==> src/rtl/lsu_pkg.sv <==
// Shared types and helpers for the load/store unit.
package lsu_pkg;

  typedef enum logic [2:0] {
    IDLE,
    ACCESS,
    RMW_RD,
    RMW_WR,
    RESP
  } lsu_state_e;

  localparam logic [31:0] ALIGN_MASK = 32'hFFFF_FFFC;

  // Byte lane within the addressed word.
  function automatic logic [1:0] lane_sel(input logic [31:0] addr);
    return 2'(addr & ~ALIGN_MASK);
  endfunction

endpackage

==> src/rtl/byte_lane_unit.sv <==
// Combinational byte-lane helpers: merge a byte into a word, extract a
// zero-extended byte, and rotate a word right by whole bytes.
module byte_lane_unit (
  input  logic [31:0] word_in,
  input  logic [1:0]  lane,
  input  logic [7:0]  byte_in,
  output logic [31:0] merged,
  output logic [31:0] extracted,
  output logic [31:0] rotated
);

  // Lane-indexed merge, extract and rotate.
  always_comb begin
    merged    = word_in;
    extracted = '0;
    rotated   = word_in;
    case (lane)
      2'd0: begin
        merged[7:0]    = byte_in;
        extracted[7:0] = word_in[7:0];
        rotated        = word_in;
      end
      2'd1: begin
        merged[15:8]   = byte_in;
        extracted[7:0] = word_in[15:8];
        rotated        = {word_in[7:0], word_in[31:8]};
      end
      2'd2: begin
        merged[23:16]  = byte_in;
        extracted[7:0] = word_in[23:16];
        rotated        = {word_in[15:0], word_in[31:16]};
      end
      default: begin
        merged[31:24]  = byte_in;
        extracted[7:0] = word_in[31:24];
        rotated        = {word_in[23:0], word_in[31:24]};
      end
    endcase
  end

endmodule

==> src/rtl/load_store_unit.sv <==
// Load/store unit between the execute stage and a word-wide memory with
// combinational read. Byte stores use read-modify-write.
// Optional macro ALIGN_FAULT_EN: misaligned word accesses fault instead of
// using rotated loads / unrotated stores.
module load_store_unit
  import lsu_pkg::*;
#(
  parameter int unsigned MEM_BYTES = 1024
) (
  input  logic        clk,
  input  logic        mem_reset_n,
  input  logic        cpu_valid,
  output logic        cpu_ready,
  input  logic        cpu_write,
  input  logic        cpu_byte,
  input  logic [31:0] cpu_addr,
  input  logic [31:0] cpu_wdata,
  output logic        cpu_done,
  output logic        cpu_fault,
  output logic [31:0] cpu_rdata,
  output logic [31:0] mem_address,
  output logic        mem_write_en,
  output logic [31:0] mem_write_data,
  input  logic [31:0] mem_read_data
);

  lsu_state_e  state_q, state_d;
  logic [31:0] addr_q, addr_d;
  logic [31:0] wdata_q, wdata_d;
  logic        write_q, write_d;
  logic        byte_q, byte_d;
  logic        fault_q, fault_d;
  logic [31:0] rdata_q, rdata_d;
  logic [31:0] word_q, word_d;

  logic        range_err;
  logic        align_err;
  logic [31:0] lane_word;
  logic [31:0] merged, extracted, rotated;

  assign range_err = cpu_addr > 32'(MEM_BYTES - 4);
`ifdef ALIGN_FAULT_EN
  assign align_err = !cpu_byte && (lane_sel(cpu_addr) != 2'd0);
`else
  assign align_err = 1'b0;
`endif

  // Merge operates on the latched word; load shaping on live read data.
  assign lane_word = (state_q == RMW_WR) ? word_q : mem_read_data;

  byte_lane_unit u_lane (
    .word_in   (lane_word),
    .lane      (lane_sel(addr_q)),
    .byte_in   (wdata_q[7:0]),
    .merged    (merged),
    .extracted (extracted),
    .rotated   (rotated)
  );

  // State register and captured request fields.
  always_ff @(posedge clk or negedge mem_reset_n) begin
    if (!mem_reset_n) begin
      state_q <= IDLE;
      addr_q  <= '0;
      wdata_q <= '0;
      write_q <= 1'b0;
      byte_q  <= 1'b0;
      fault_q <= 1'b0;
      rdata_q <= '0;
      word_q  <= '0;
    end else begin
      state_q <= state_d;
      addr_q  <= addr_d;
      wdata_q <= wdata_d;
      write_q <= write_d;
      byte_q  <= byte_d;
      fault_q <= fault_d;
      rdata_q <= rdata_d;
      word_q  <= word_d;
    end
  end

  // Next-state sequencing, request capture and load-result update.
  always_comb begin
    state_d = state_q;
    addr_d  = addr_q;
    wdata_d = wdata_q;
    write_d = write_q;
    byte_d  = byte_q;
    fault_d = fault_q;
    rdata_d = rdata_q;
    word_d  = word_q;
    case (state_q)
      IDLE: begin
        if (cpu_valid) begin
          addr_d  = cpu_addr;
          wdata_d = cpu_wdata;
          write_d = cpu_write;
          byte_d  = cpu_byte;
          fault_d = range_err || align_err;
          if (range_err || align_err)  state_d = RESP;
          else if (cpu_write && cpu_byte) state_d = RMW_RD;
          else                         state_d = ACCESS;
        end
      end
      ACCESS: begin
        if (!write_q) rdata_d = byte_q ? extracted : rotated;
        state_d = RESP;
      end
      RMW_RD: begin
        word_d  = mem_read_data;
        state_d = RMW_WR;
      end
      RMW_WR:  state_d = RESP;
      RESP:    state_d = IDLE;
      default: state_d = IDLE;
    endcase
  end

  // Memory port and response outputs decoded from the current state.
  always_comb begin
    mem_address    = '0;
    mem_write_en   = 1'b0;
    mem_write_data = '0;
    case (state_q)
      ACCESS: begin
        mem_address = addr_q & ALIGN_MASK;
        if (write_q) begin
          mem_write_en   = 1'b1;
          mem_write_data = wdata_q;
        end
      end
      RMW_RD: mem_address = addr_q & ALIGN_MASK;
      RMW_WR: begin
        mem_address    = addr_q & ALIGN_MASK;
        mem_write_en   = 1'b1;
        mem_write_data = merged;
      end
      default: ;
    endcase
  end

  assign cpu_ready = (state_q == IDLE);
  assign cpu_done  = (state_q == RESP);
  assign cpu_fault = (state_q == RESP) && fault_q;
  assign cpu_rdata = rdata_q;

endmodule

==> config.mk <==
export PLATFORM = asap7
export DESIGN_NAME = load_store_unit
export DESIGN_NICKNAME = d
export VERILOG_FILES = /design/src/rtl/lsu_pkg.sv /design/src/rtl/byte_lane_unit.sv /design/src/rtl/load_store_unit.sv
export SDC_FILE = /design/constraint.sdc
export NUM_CORES = 1
export LEC_CHECK = 0
export ABC_AREA = 1
export ABC_CLOCK_PERIOD_IN_PS = 305
export BUFFER_PORTS_ARGS = -buffer_cell BUFx2_ASAP7_75t_R
export CORE_MARGIN = 2.5
export CORE_UTILIZATION = 50
export CORNER = TC
export DETAILED_ROUTE_END_ITERATION = 8
export GPL_TIMING_DRIVEN = 0
export PLACE_DENSITY = 0.74
export SLEW_MARGIN = 20
export SYNTH_ARGS = -nofsm -noshare
export SYNTH_HDL_FRONTEND = slang
export SYNTH_SLANG_ARGS = --single-unit
==> constraint.sdc <==
# times in ps, capacitances in fF
create_clock -name clk -period 305 [get_ports clk]
set_input_delay 15.25 -clock clk [delete_from_list [all_inputs] [get_ports clk]]
set_output_delay 15.25 -clock clk [all_outputs]
set_load 3 [all_outputs]
==> impl_metrics.csv, run 1 <==
group,metric,value,unit
clock_tree,clk_pin_slew,22,ps
power_and_ir_drop,internal_power,1660,µW
yosys,syn_inst,1064,
place,post-dp-hpwl,3300,µm
global_route,grt_pass1_wl,7050,µm
layout,syn_to_final_growth,61.5,%
place,numPortBuffers,198,
power_and_ir_drop,power.density,13300,nW/µm²
layout,final_layout_size_suffix_gt1_frac,0.529,
power_and_ir_drop,p_comb_frac,0.519,
sta,holdWs,1.29,ps
clock_tree,cts_inserted_buffers,17,
global_route,grt_use_total,0.122,
sta,layout_min_cycle_time,363,ps
sta,setup_viol_count_final,151,
floorplan,dieWidth,21.6,µm
layout,diodes,0,
sta,fmax,2.75,GHz
sta,finalWorstSetupSlack,-58.0,ps
yosys,ys_ff_latch,134,
clock_tree,cts.path.max_buffers,2,
floorplan,start_util,0.515,
power_and_ir_drop,seqPwrFrac,0.298,
global_route,grt_pass1_vias,12400,
clock_tree,cts_root_buf,"BUFx4",
routing,firstDrtPassIters,4,
outcome,violations,"negative setup slack",
power_and_ir_drop,clkPwrFrac,0.184,
routing,ant_nets,0,
floorplan,num_rows,60,
sta,slew_headroom,0.354,
routing,routedWlPerCell,2.88,µm
place,gp_congestion,0.597,
yosys,avgSynthCellArea,0.130,µm²
setup_path,cp.required,290,ps
yosys,synth_cell_type_count,27,
global_route,grt_max_degree,54,
floorplan,ios,201,
sta,rsz0062_at_grt,"yes",
setup_path,start_kind,"register",
yosys,synth_top_area_frac,0.367,
routing,drc_errors,0,
setup_path,worstSetupEndpointType,"output port",
routing,viasPerCell,7.36,
power_and_ir_drop,p_sw,1310,µW
setup_path,path_max_fanout,9,
yosys,ys_seq_area_frac,0.367,
clock_tree,clock_sinks,134,
run,max_cap_violations,0,
power_and_ir_drop,peakVddDrop,9.29,mV
yosys,yosysTopAreaCell,"DFFASRHQNx1",
setup_path,worstSetupPathType,"register to output port",
sta,finalHoldViolations,0,
floorplan,core-area,269,µm²
routing,vias,14500,
place,dpl_worst_slack,-12.6,ps
floorplan,die_h,21.6,µm
power_and_ir_drop,p_leak,0.215,µW
global_route,overflow,0,
yosys,yosys_warnings,1,
sta,post-route-period-util,1.19,
floorplan,die-area,468,µm²
routing,routed_wirelength,5700,µm
setup_path,arrival,348,ps
power_and_ir_drop,switching_share,0.441,
clock_tree,cts_tree,"built",
yosys,synthTopCellsByArea,"DFFASRHQNx1 37%, NAND2x1 11%, OAI21x1 10%",
sta,skew,7.85,ps
routing,first_iter_violations,268,
min_path,hold_path.class,"input pin to register",
yosys,synthesis.area,138,µm²
clock_tree,htreeDepth,4,
sta,worstMarginPinSlew,207,ps
clock_tree,clkLatencyLatePin,88,ps
layout,fin_nets,1945,
outcome,status,"finished with violations",
sta,slew_violations,0,
==> power by group through the flow <==
| stage | combinational, µW | clock, µW | sequential [µW] |
|---|---|---|---|
| after global routing | 1580 | 559 | 889 |
| after CTS | 1220 | 541 | 833 |
| after floorplan | 897 | 0 | 814 |
| after global placement | 1060 | 0 | 838 |
| final | 1550 | 547 | 887 |
| after detailed placement | 1070 | 0 | 835 |
==> through the flow <==
| step | setup TNS (ps) | utilization | instance area (µm²) | total power (µW) | cells |
|---|---|---|---|---|---|
| finish | -4232 | 0.833 | 224 | 2980 | 1977 |
| global route | -5225 | 0.833 | 224 | 3030 | 1977 |
| CTS | -2110 | 0.758 | 204 | 2600 | 1892 |
| detailed placement | -44.4 | 0.607 | 163 | 1910 | 1518 |
| global placement | -34.7 | 0.604 | 162 | 1900 | 1516 |
| floorplan | 0 | - | 144 | 1710 | 1198 |
==> cells in the mapped netlist, drive strengths merged <==
cell / n
INV: 123
OAI22: 32
TIEHI: 1
AO21: 51
OR3: 2
NOR2: 138
OA21: 81
AOI21: 59
TIELO: 1
AND2: 15
AND3: 26
OAI21: 123
NAND2: 173
AOI211: 9
AND4: 1
BUF: 71
NAND3: 24
DFFASRHQN: 134
==> metal layers <==
| metal | GRT usage | vias up | wire length (µm) |
|---|---|---|---|
| M1 | - | 4864 | - |
| M7 | 0 | - | 1 |
| M5 | 0.0345 | 4 | 363 |
| M2 | 0.243 | 7759 | 1550 |
| M4 | 0.0495 | 277 | 911 |
| M6 | 0 | 2 | 1 |
| M3 | 0.264 | 1642 | 2880 |
==> registers in the layout (all words and copies together), names as in the netlist <==
name,flops
addr_q,32
cpu_rdata,32
wdata_q,32
word_q,32
state_q,3
byte_q,1
fault_q,1
write_q,1
==> cell families (layout without fill, tap and decap cells) <==
group                  after synthesis  count (layout)  synth area share
and+or+nand+nor                    379             379             0.255
AOI/OAI and AO/OA                  355             355             0.290
buffers and inverters              194             853            0.0868
DFF                                134             134             0.367
other                                2             136          0.000632
==> final timing paths <==
kind | endpoint | slack [ps] | depth (start not counted) | startpoint
worst min-delay path | addr_q[23] | 1 | 5 | cpu_addr[23]
worst min register to register | cpu_rdata[23] | 71 | 3 | cpu_rdata[23]
worst max-delay path | mem_write_data[5] | -58 | 7 | addr_q[1]
max in group asynchronous | addr_q[31] | 227 | 5 | mem_reset_n
worst max register to register | wdata_q[21] | -35 | 12 | state_q[0]
min in group asynchronous | cpu_rdata[13] | 13 | 5 | mem_reset_n
==> worst max-delay path, stage by stage (launching register included) <==
cell	delay (ps)
DFFASRHQNx1	64
BUFx6f	27
AND2x2	22
BUFx6f	25
INVx6	17
OA21x2	48
OAI22x1	24
BUFx3	28
==> layout by cell type, fill, tap and decap left out, types with 52 or more instances in the layout <==
cell type | netlist | routed
NOR2x2 | 2 | 52
BUFx3 | 24 | 132
DFFASRHQNx1 | 134 | 134
AOI21x1 | 59 | 59
BUFx2 | 33 | 444
BUFx6f | 11 | 69
NAND2x1 | 168 | 118
NOR2x1 | 136 | 86
OAI21x1 | 123 | 123
INVx1 | 111 | 103
NAND2x2 | 5 | 55
OA21x2 | 81 | 81
TIEHIx1 | 1 | 134
==> layout make-up <==
class	instances	area, µm²
fill	966	45.0
inverter	123	5.85
timing repair buffer	628	55.2
clock inverter	14	2.43
multi-input combinational	734	85.2
buffer	70	11.1
clock buffer	18	3.57
tie	136	5.95
tap	120	3.50
sequential	134	50.8
==> what timing repair did <==
action / 4_1_cts / 5_1_grt
hold buffers: 277 / 22
setup buffers: 59 / 48
endpoints found under the hold margin: 232 / 22
endpoints found under the setup margin: 63 / 157
pin swaps: 37 / 37
resized for setup: 211 / 232
cloned: 7 / 17
Note: power is estimated with default switching activity, not from simulation.
==> run 2, diff against run 1 <==
--- a/config.mk
+++ b/config.mk
@@ -8,9 +8,11 @@
 export ABC_AREA = 1
 export ABC_CLOCK_PERIOD_IN_PS = 305
 export BUFFER_PORTS_ARGS = -buffer_cell BUFx2_ASAP7_75t_R
+export CORE_ASPECT_RATIO = 0.6
 export CORE_MARGIN = 2.5
 export CORE_UTILIZATION = 50
 export CORNER = TC
+export CTS_BUF_LIST = BUFx8_ASAP7_75t_R
 export DETAILED_ROUTE_END_ITERATION = 8
 export GPL_TIMING_DRIVEN = 0
 export PLACE_DENSITY = 0.74
==> constraint.sdc (replaced) <==
# times in ps, capacitances in fF
create_clock -name clk -period 305 [get_ports clk]
set_input_delay 61 -clock clk [delete_from_list [all_inputs] [get_ports clk]]
set_output_delay 61 -clock clk [all_outputs]
set_load 3 [all_outputs]
==> impl_metrics.csv, run 2 (synthesis results as in run 1) <==
group,metric,value,unit
layout,syn_to_final_growth,32.3,%
routing,first_iter_violations,290,
layout,final_area,183,µm²
floorplan,start_util,0.520,
setup_path,cp_num_buf_inv,3,
routing,viasPerCell,7.65,
setup_path,critical-path-top-delay-family,"buffers and inverters",
routing,drc_errors,0,
sta,fmax,2.52,GHz
layout,diodes,0,
floorplan,num_rows,46,
routing,ant_nets,0,
setup_path,arrival,336,ps
sta,skew,4.77,ps
place,post-dp-hpwl,3590,µm
clock_tree,cts_tree,"built",
global_route,overflow,0,
sta,finalHoldViolations,0,
setup_path,timing.reg2reg.setup_slack,-7,ps
global_route,grt_pass1_vias,10600,
clock_tree,htreeDepth,4,
setup_path,r2r_cells,10,
layout,fin_cells,1587,
setup_path,cp.required,244,ps
place,dpl_worst_slack,-59.9,ps
setup_path,path_cells,"NOR2x2 > BUFx6f > BUFx12f > NAND3x2 > AND3x1 > OAI22x1 > BUFx2",
sta,setup_viol_count_final,90,
clock_tree,cts_inserted_buffers,17,
sta,fin_setup_tns,-4860,ps
layout,fin_nets,1583,
clock_tree,clk_pin_slew,17,ps
power_and_ir_drop,peakVddDrop,6.95,mV
outcome,violations,"negative setup slack",
floorplan,die-area,474,µm²
min_path,hold_path.class,"input pin to async pin",
floorplan,die_h,17.9,µm
setup_path,r2r-start,"state_q[1]",
routing,firstDrtPassIters,4,
floorplan,ios,201,
setup_path,reg2reg_to,"addr_q[19]",
clock_tree,cts_root_buf,"BUFx8",
power_and_ir_drop,p_leak,0.165,µW
place,numPlacedInstances,1490,
outcome,status,"finished with violations",
floorplan,core-area,266,µm²
place,dpl_cell_area,162,µm²
routing,wl_m4,897,µm
routing,m3_length,1860,µm
routing,m2Wirelength,1590,µm
place,gp_congestion,0.633,
power_and_ir_drop,power.density,13700,nW/µm²
layout,final_cell_mix,"164 x NAND2x1, 156 x BUFx2, 134 x DFFASRHQNx1, 134 x TIEHIx1, 123 x OAI21x1",
routing,routed_wirelength,4640,µm
sta,finalWorstSetupSlack,-92.1,ps
routing,vias,12100,
routing,routedWlPerCell,2.92,µm
layout,final_layout_size_suffix_gt1_frac,0.361,
layout,layout_commonest_cell,"NAND2x1",
setup_path,critPathMaxStageDelay,72,ps
clock_tree,cts.path.max_buffers,2,
global_route,grt_max_degree,57,
global_route,grt_use_total,0.114,
clock_tree,clock_sinks,134,
setup_path,worstSetupPathType,"register to output port",
place,numPortBuffers,198,
sta,layout_min_cycle_time,397,ps
floorplan,dieWidth,26.5,µm
layout,post-route-util,0.688,
setup_path,path_max_fanout,10,
sta,worstMarginPinSlew,113,ps
sta,post-route-period-util,1.30,
clock_tree,clkLatencyLatePin,67,ps
setup_path,start_kind,"register",
run,max_cap_violations,0,
setup_path,worstSetupEndpointType,"output port",
global_route,grt_pass1_wl,6530,µm
setup_path,slowest_stage,"DFFASRHQNx1",
layout,fillers,1408,
sta,rsz0062_at_grt,"yes",
sta,slew_violations,0,
sta,slew_headroom,0.645,
[run 2: changes by cell type in the layout (fill, tap and decap cells not counted), moves of 14 or more]
cell     before  now
BUFx10       17    0
BUFx12f      38   14
BUFx2       444  156
BUFx3       132   97
BUFx6f       69   55
BUFx8         0   17
NAND2x1     118  164
NAND2x2      55    9
NOR2x1       86  105
NOR2x2       52   33
[run 2: worst reg2reg max path: cells and delay by family, from the launching register on]
| family | cells | stage delay [ps] |
|---|---|---|
| compound gates | 1 | 24 |
| buf+inv | 6 | 139 |
| simple gates | 3 | 60 |
| flops | 1 | 71 |
[run 2: what timing repair did]
action | 4_1_cts | 5_1_grt
resized for setup | 196 | 69
setup endpoints to repair | 65 | 100
setup buffers | 46 | 13
pin swaps | 19 | 22
gates cloned | 6 | 4
endpoints found under the hold margin | 4 | 0
hold buffers | 1 | 0
[run 2: metrics by stage]
step / hold slack (ps) / power, µW
finish: 12.2 / 2510
global route: 10.7 / 2570
CTS: 14.4 / 2440
detailed placement: 71.3 / 1920
global placement: 70.7 / 1910
floorplan: 39.8 / 1710
[run 2: area by class of cell]
| cell class | instances | area, µm² | share of cell area |
|---|---|---|---|
| tie | 136 | 5.95 | 0.0325 |
| tap | 92 | 2.68 | 0.0147 |
| sequential | 134 | 50.8 | 0.277 |
| inverter | 123 | 5.76 | 0.0315 |
| buffer | 70 | 9.30 | 0.0508 |
| clock inverter | 15 | 1.49 | 0.00812 |
| multi-input combinational | 734 | 79.7 | 0.435 |
| clock buffer | 17 | 2.97 | 0.0162 |
| timing repair buffer | 266 | 24.5 | 0.134 |
[run 2: power by group]
part           switching, µW  internal (µW)
Clock                    234            211
Combinational            720            488
Sequential               177            681
[run 2: per-layer routing]
layer | up-vias | track usage | share of wire
M4 | 253 | 0.0742 | 0.19
M2 | 6530 | 0.263 | 0.34
M5 | 2 | 0.0410 | 0.064
M7 | - | 0 | 0
M1 | 4145 | - | -
M6 | 0 | 0 | 0
M3 | 1216 | 0.186 | 0.40
[run 2: worst max path at each step]
| stage | cells after the start | endpoint | startpoint | slack, ps |
|---|---|---|---|---|
| after CTS | 7 | mem_write_data[12] | state_q[0] | -81 |
| final | 7 | mem_write_data[12] | state_q[0] | -92 |
| after global placement | 8 | mem_write_data[14] | state_q[1] | -61 |
| after floorplan | 7 | mem_write_data[24] | state_q[1] | -0.3 |
| after global routing | 7 | mem_write_data[12] | state_q[0] | -95 |
| after detailed placement | 8 | mem_write_data[14] | state_q[1] | -60 |
==> run 3, diff against run 2 <==
--- a/config.mk
+++ b/config.mk
@@ -12,7 +12,7 @@
 export CORE_MARGIN = 2.5
 export CORE_UTILIZATION = 50
 export CORNER = TC
-export CTS_BUF_LIST = BUFx8_ASAP7_75t_R
+export CTS_BUF_LIST = BUFx16f_ASAP7_75t_R
 export DETAILED_ROUTE_END_ITERATION = 8
 export GPL_TIMING_DRIVEN = 0
 export PLACE_DENSITY = 0.74
==> impl_metrics.csv, run 3 (synthesis results as in run 1) <==
group,metric,value,unit
layout,diodes,0,
place,dpl_worst_slack,-59.9,ps
layout,post-route-util,0.695,
setup_path,slowest_stage,"DFFASRHQNx1",
power_and_ir_drop,peakVddDrop,8.58,mV
clock_tree,cts_root_buf,"BUFx16f",
layout,final_layout_size_suffix_gt1_frac,0.355,
clock_tree,cts.path.max_buffers,2,
floorplan,start_util,0.520,
place,gp_congestion,0.633,
layout,fin_nets,1586,
routing,m2Wirelength,1560,µm
setup_path,start_kind,"register",
clock_tree,cts_inserted_buffers,17,
floorplan,dieWidth,26.5,µm
layout,syn_to_final_growth,33.6,%
sta,slew_headroom,0.609,
setup_path,r2r-start,"state_q[1]",
clock_tree,htreeDepth,4,
sta,post-route-period-util,1.26,
place,post-dp-hpwl,3590,µm
run,max_cap_violations,0,
floorplan,core-area,266,µm²
clock_tree,cts_tree,"built",
sta,skew,5.71,ps
setup_path,critical-path-top-delay-family,"compound AO/OA/AOI/OAI gates",
routing,first_iter_violations,273,
sta,fmax,2.60,GHz
routing,m3_length,1870,µm
routing,drc_errors,0,
routing,routedWlPerCell,2.91,µm
sta,holdWs,1.06,ps
floorplan,die_h,17.9,µm
routing,ant_nets,0,
sta,rsz0062_at_grt,"yes",
floorplan,die-area,474,µm²
routing,routed_wirelength,4630,µm
power_and_ir_drop,power.density,14600,nW/µm²
setup_path,worstSetupPathType,"register to output port",
setup_path,cp.required,244,ps
setup_path,timing.reg2reg.setup_slack,-8,ps
clock_tree,hold_buffers,0,
routing,wl_m4,897,µm
routing,firstDrtPassIters,4,
sta,finalHoldViolations,0,
sta,setup_viol_count_final,89,
setup_path,r2r_cells,10,
setup_path,worstSetupEndpointType,"output port",
global_route,grt_pass1_vias,10500,
outcome,violations,"negative setup slack",
global_route,overflow,0,
layout,final_cell_mix,"166 x NAND2x1, 152 x BUFx2, 134 x DFFASRHQNx1, 134 x TIEHIx1, 123 x OAI21x1",
sta,slew_violations,0,
power_and_ir_drop,p_leak,0.171,µW
setup_path,arrival,323,ps
min_path,hold_path.class,"input pin to async pin",
clock_tree,clk_pin_slew,12,ps
clock_tree,clkLatencyLatePin,62,ps
outcome,status,"finished with violations",
setup_path,path_max_fanout,8,
floorplan,ios,201,
global_route,grt_use_total,0.114,
layout,layout_commonest_cell,"NAND2x1",
sta,worstMarginPinSlew,125,ps
setup_path,path_cells,"BUFx3 > INVx3 > AND3x4 > NAND2x2 > OA21x2 > OAI22x1 > BUFx3",
place,numPortBuffers,198,
setup_path,path_common_cell,"BUFx3",
clock_tree,clock_sinks,134,
setup_path,reg2reg_to,"addr_q[24]",
floorplan,num_rows,46,
routing,vias,12000,
setup_path,cp_num_buf_inv,3,
sta,finalWorstSetupSlack,-79.0,ps
sta,layout_min_cycle_time,384,ps
global_route,grt_max_degree,57,
global_route,grt_pass1_wl,6560,µm
setup_path,critPathMaxStageDelay,72,ps
routing,viasPerCell,7.56,
-- run 3: cell count changes in the layout (fill, tap and decap cells not counted), moves of 2 or more --
cell,previous run,this run
BUFx16f,0,17
BUFx2,156,152
BUFx3,97,115
BUFx4f,10,4
BUFx6f,55,49
BUFx8,17,0
NAND2x1,164,166
NAND2x2,9,7
NOR2x1,105,113
NOR2x2,33,25
-- run 3: timing repair --
item,4_1_cts,5_1_grt
pin swaps,20,28
endpoints found under the setup margin,65,98
setup buffers,48,15
resized for setup,168,80
cloned,5,4
-- run 3: layout make-up --
type | instances | area [µm²]
Multi-Input combinational cell | 734 | 79.0
Buffer | 70 | 8.95
Fill cell | 1376 | 81.3
Timing Repair Buffer | 269 | 24.8
Clock inverter | 15 | 1.49
Inverter | 123 | 5.79
Sequential cell | 134 | 50.8
Tie cell | 136 | 5.95
Tap cell | 92 | 2.68
Clock buffer | 17 | 5.45
-- run 3: worst reg2reg max path: stages, from the launching register on --
cell and delay [ps]:
DFFASRHQNx1 68, BUFx3 28, BUFx6f 17, BUFx6f 16
AND3x1 28, BUFx6f 22, NAND2x2 16, BUFx6f 26
BUFx6f 32, NAND2x1 17, OA21x2 24
-- run 3: per-stage QoR --
step,cells,area (µm²),setup TNS (ps),power (µW)
floorplan,1198,144,-0.300,1710
global placement,1488,161,-1750,1910
detailed placement,1490,162,-1420,1920
CTS,1574,179,-3483,2640
global route,1590,185,-4824,2770
finish,1590,185,-4220,2710
-- run 3: worst max path at each step --
stage / from / cells after the start / end / slack [ps]
detailed placement: state_q[1] / 8 / mem_write_data[14] / -60
finish: state_q[0] / 7 / mem_write_data[2] / -79
CTS: state_q[2] / 7 / mem_write_data[28] / -77
global route: state_q[0] / 7 / mem_write_data[2] / -86
global placement: state_q[1] / 8 / mem_write_data[14] / -61
floorplan: state_q[1] / 7 / mem_write_data[24] / -0.3
-- run 3: power by group --
group,internal (µW),leakage [µW],switching [µW]
logic,463,0.135,714
registers,684,0.0252,170
clock network,402,0.0102,272
total,1550,0.171,1160
-- run 3: layer usage --
metal | part of all wire | vias up | track usage
M4 | 0.19 | 235 | 0.0727
M7 | 0 | - | 0
M2 | 0.34 | 6435 | 0.265
M5 | 0.061 | 11 | 0.0421
M3 | 0.40 | 1189 | 0.186
M6 | 0.0024 | 0 | 0
M1 | - | 4151 | -
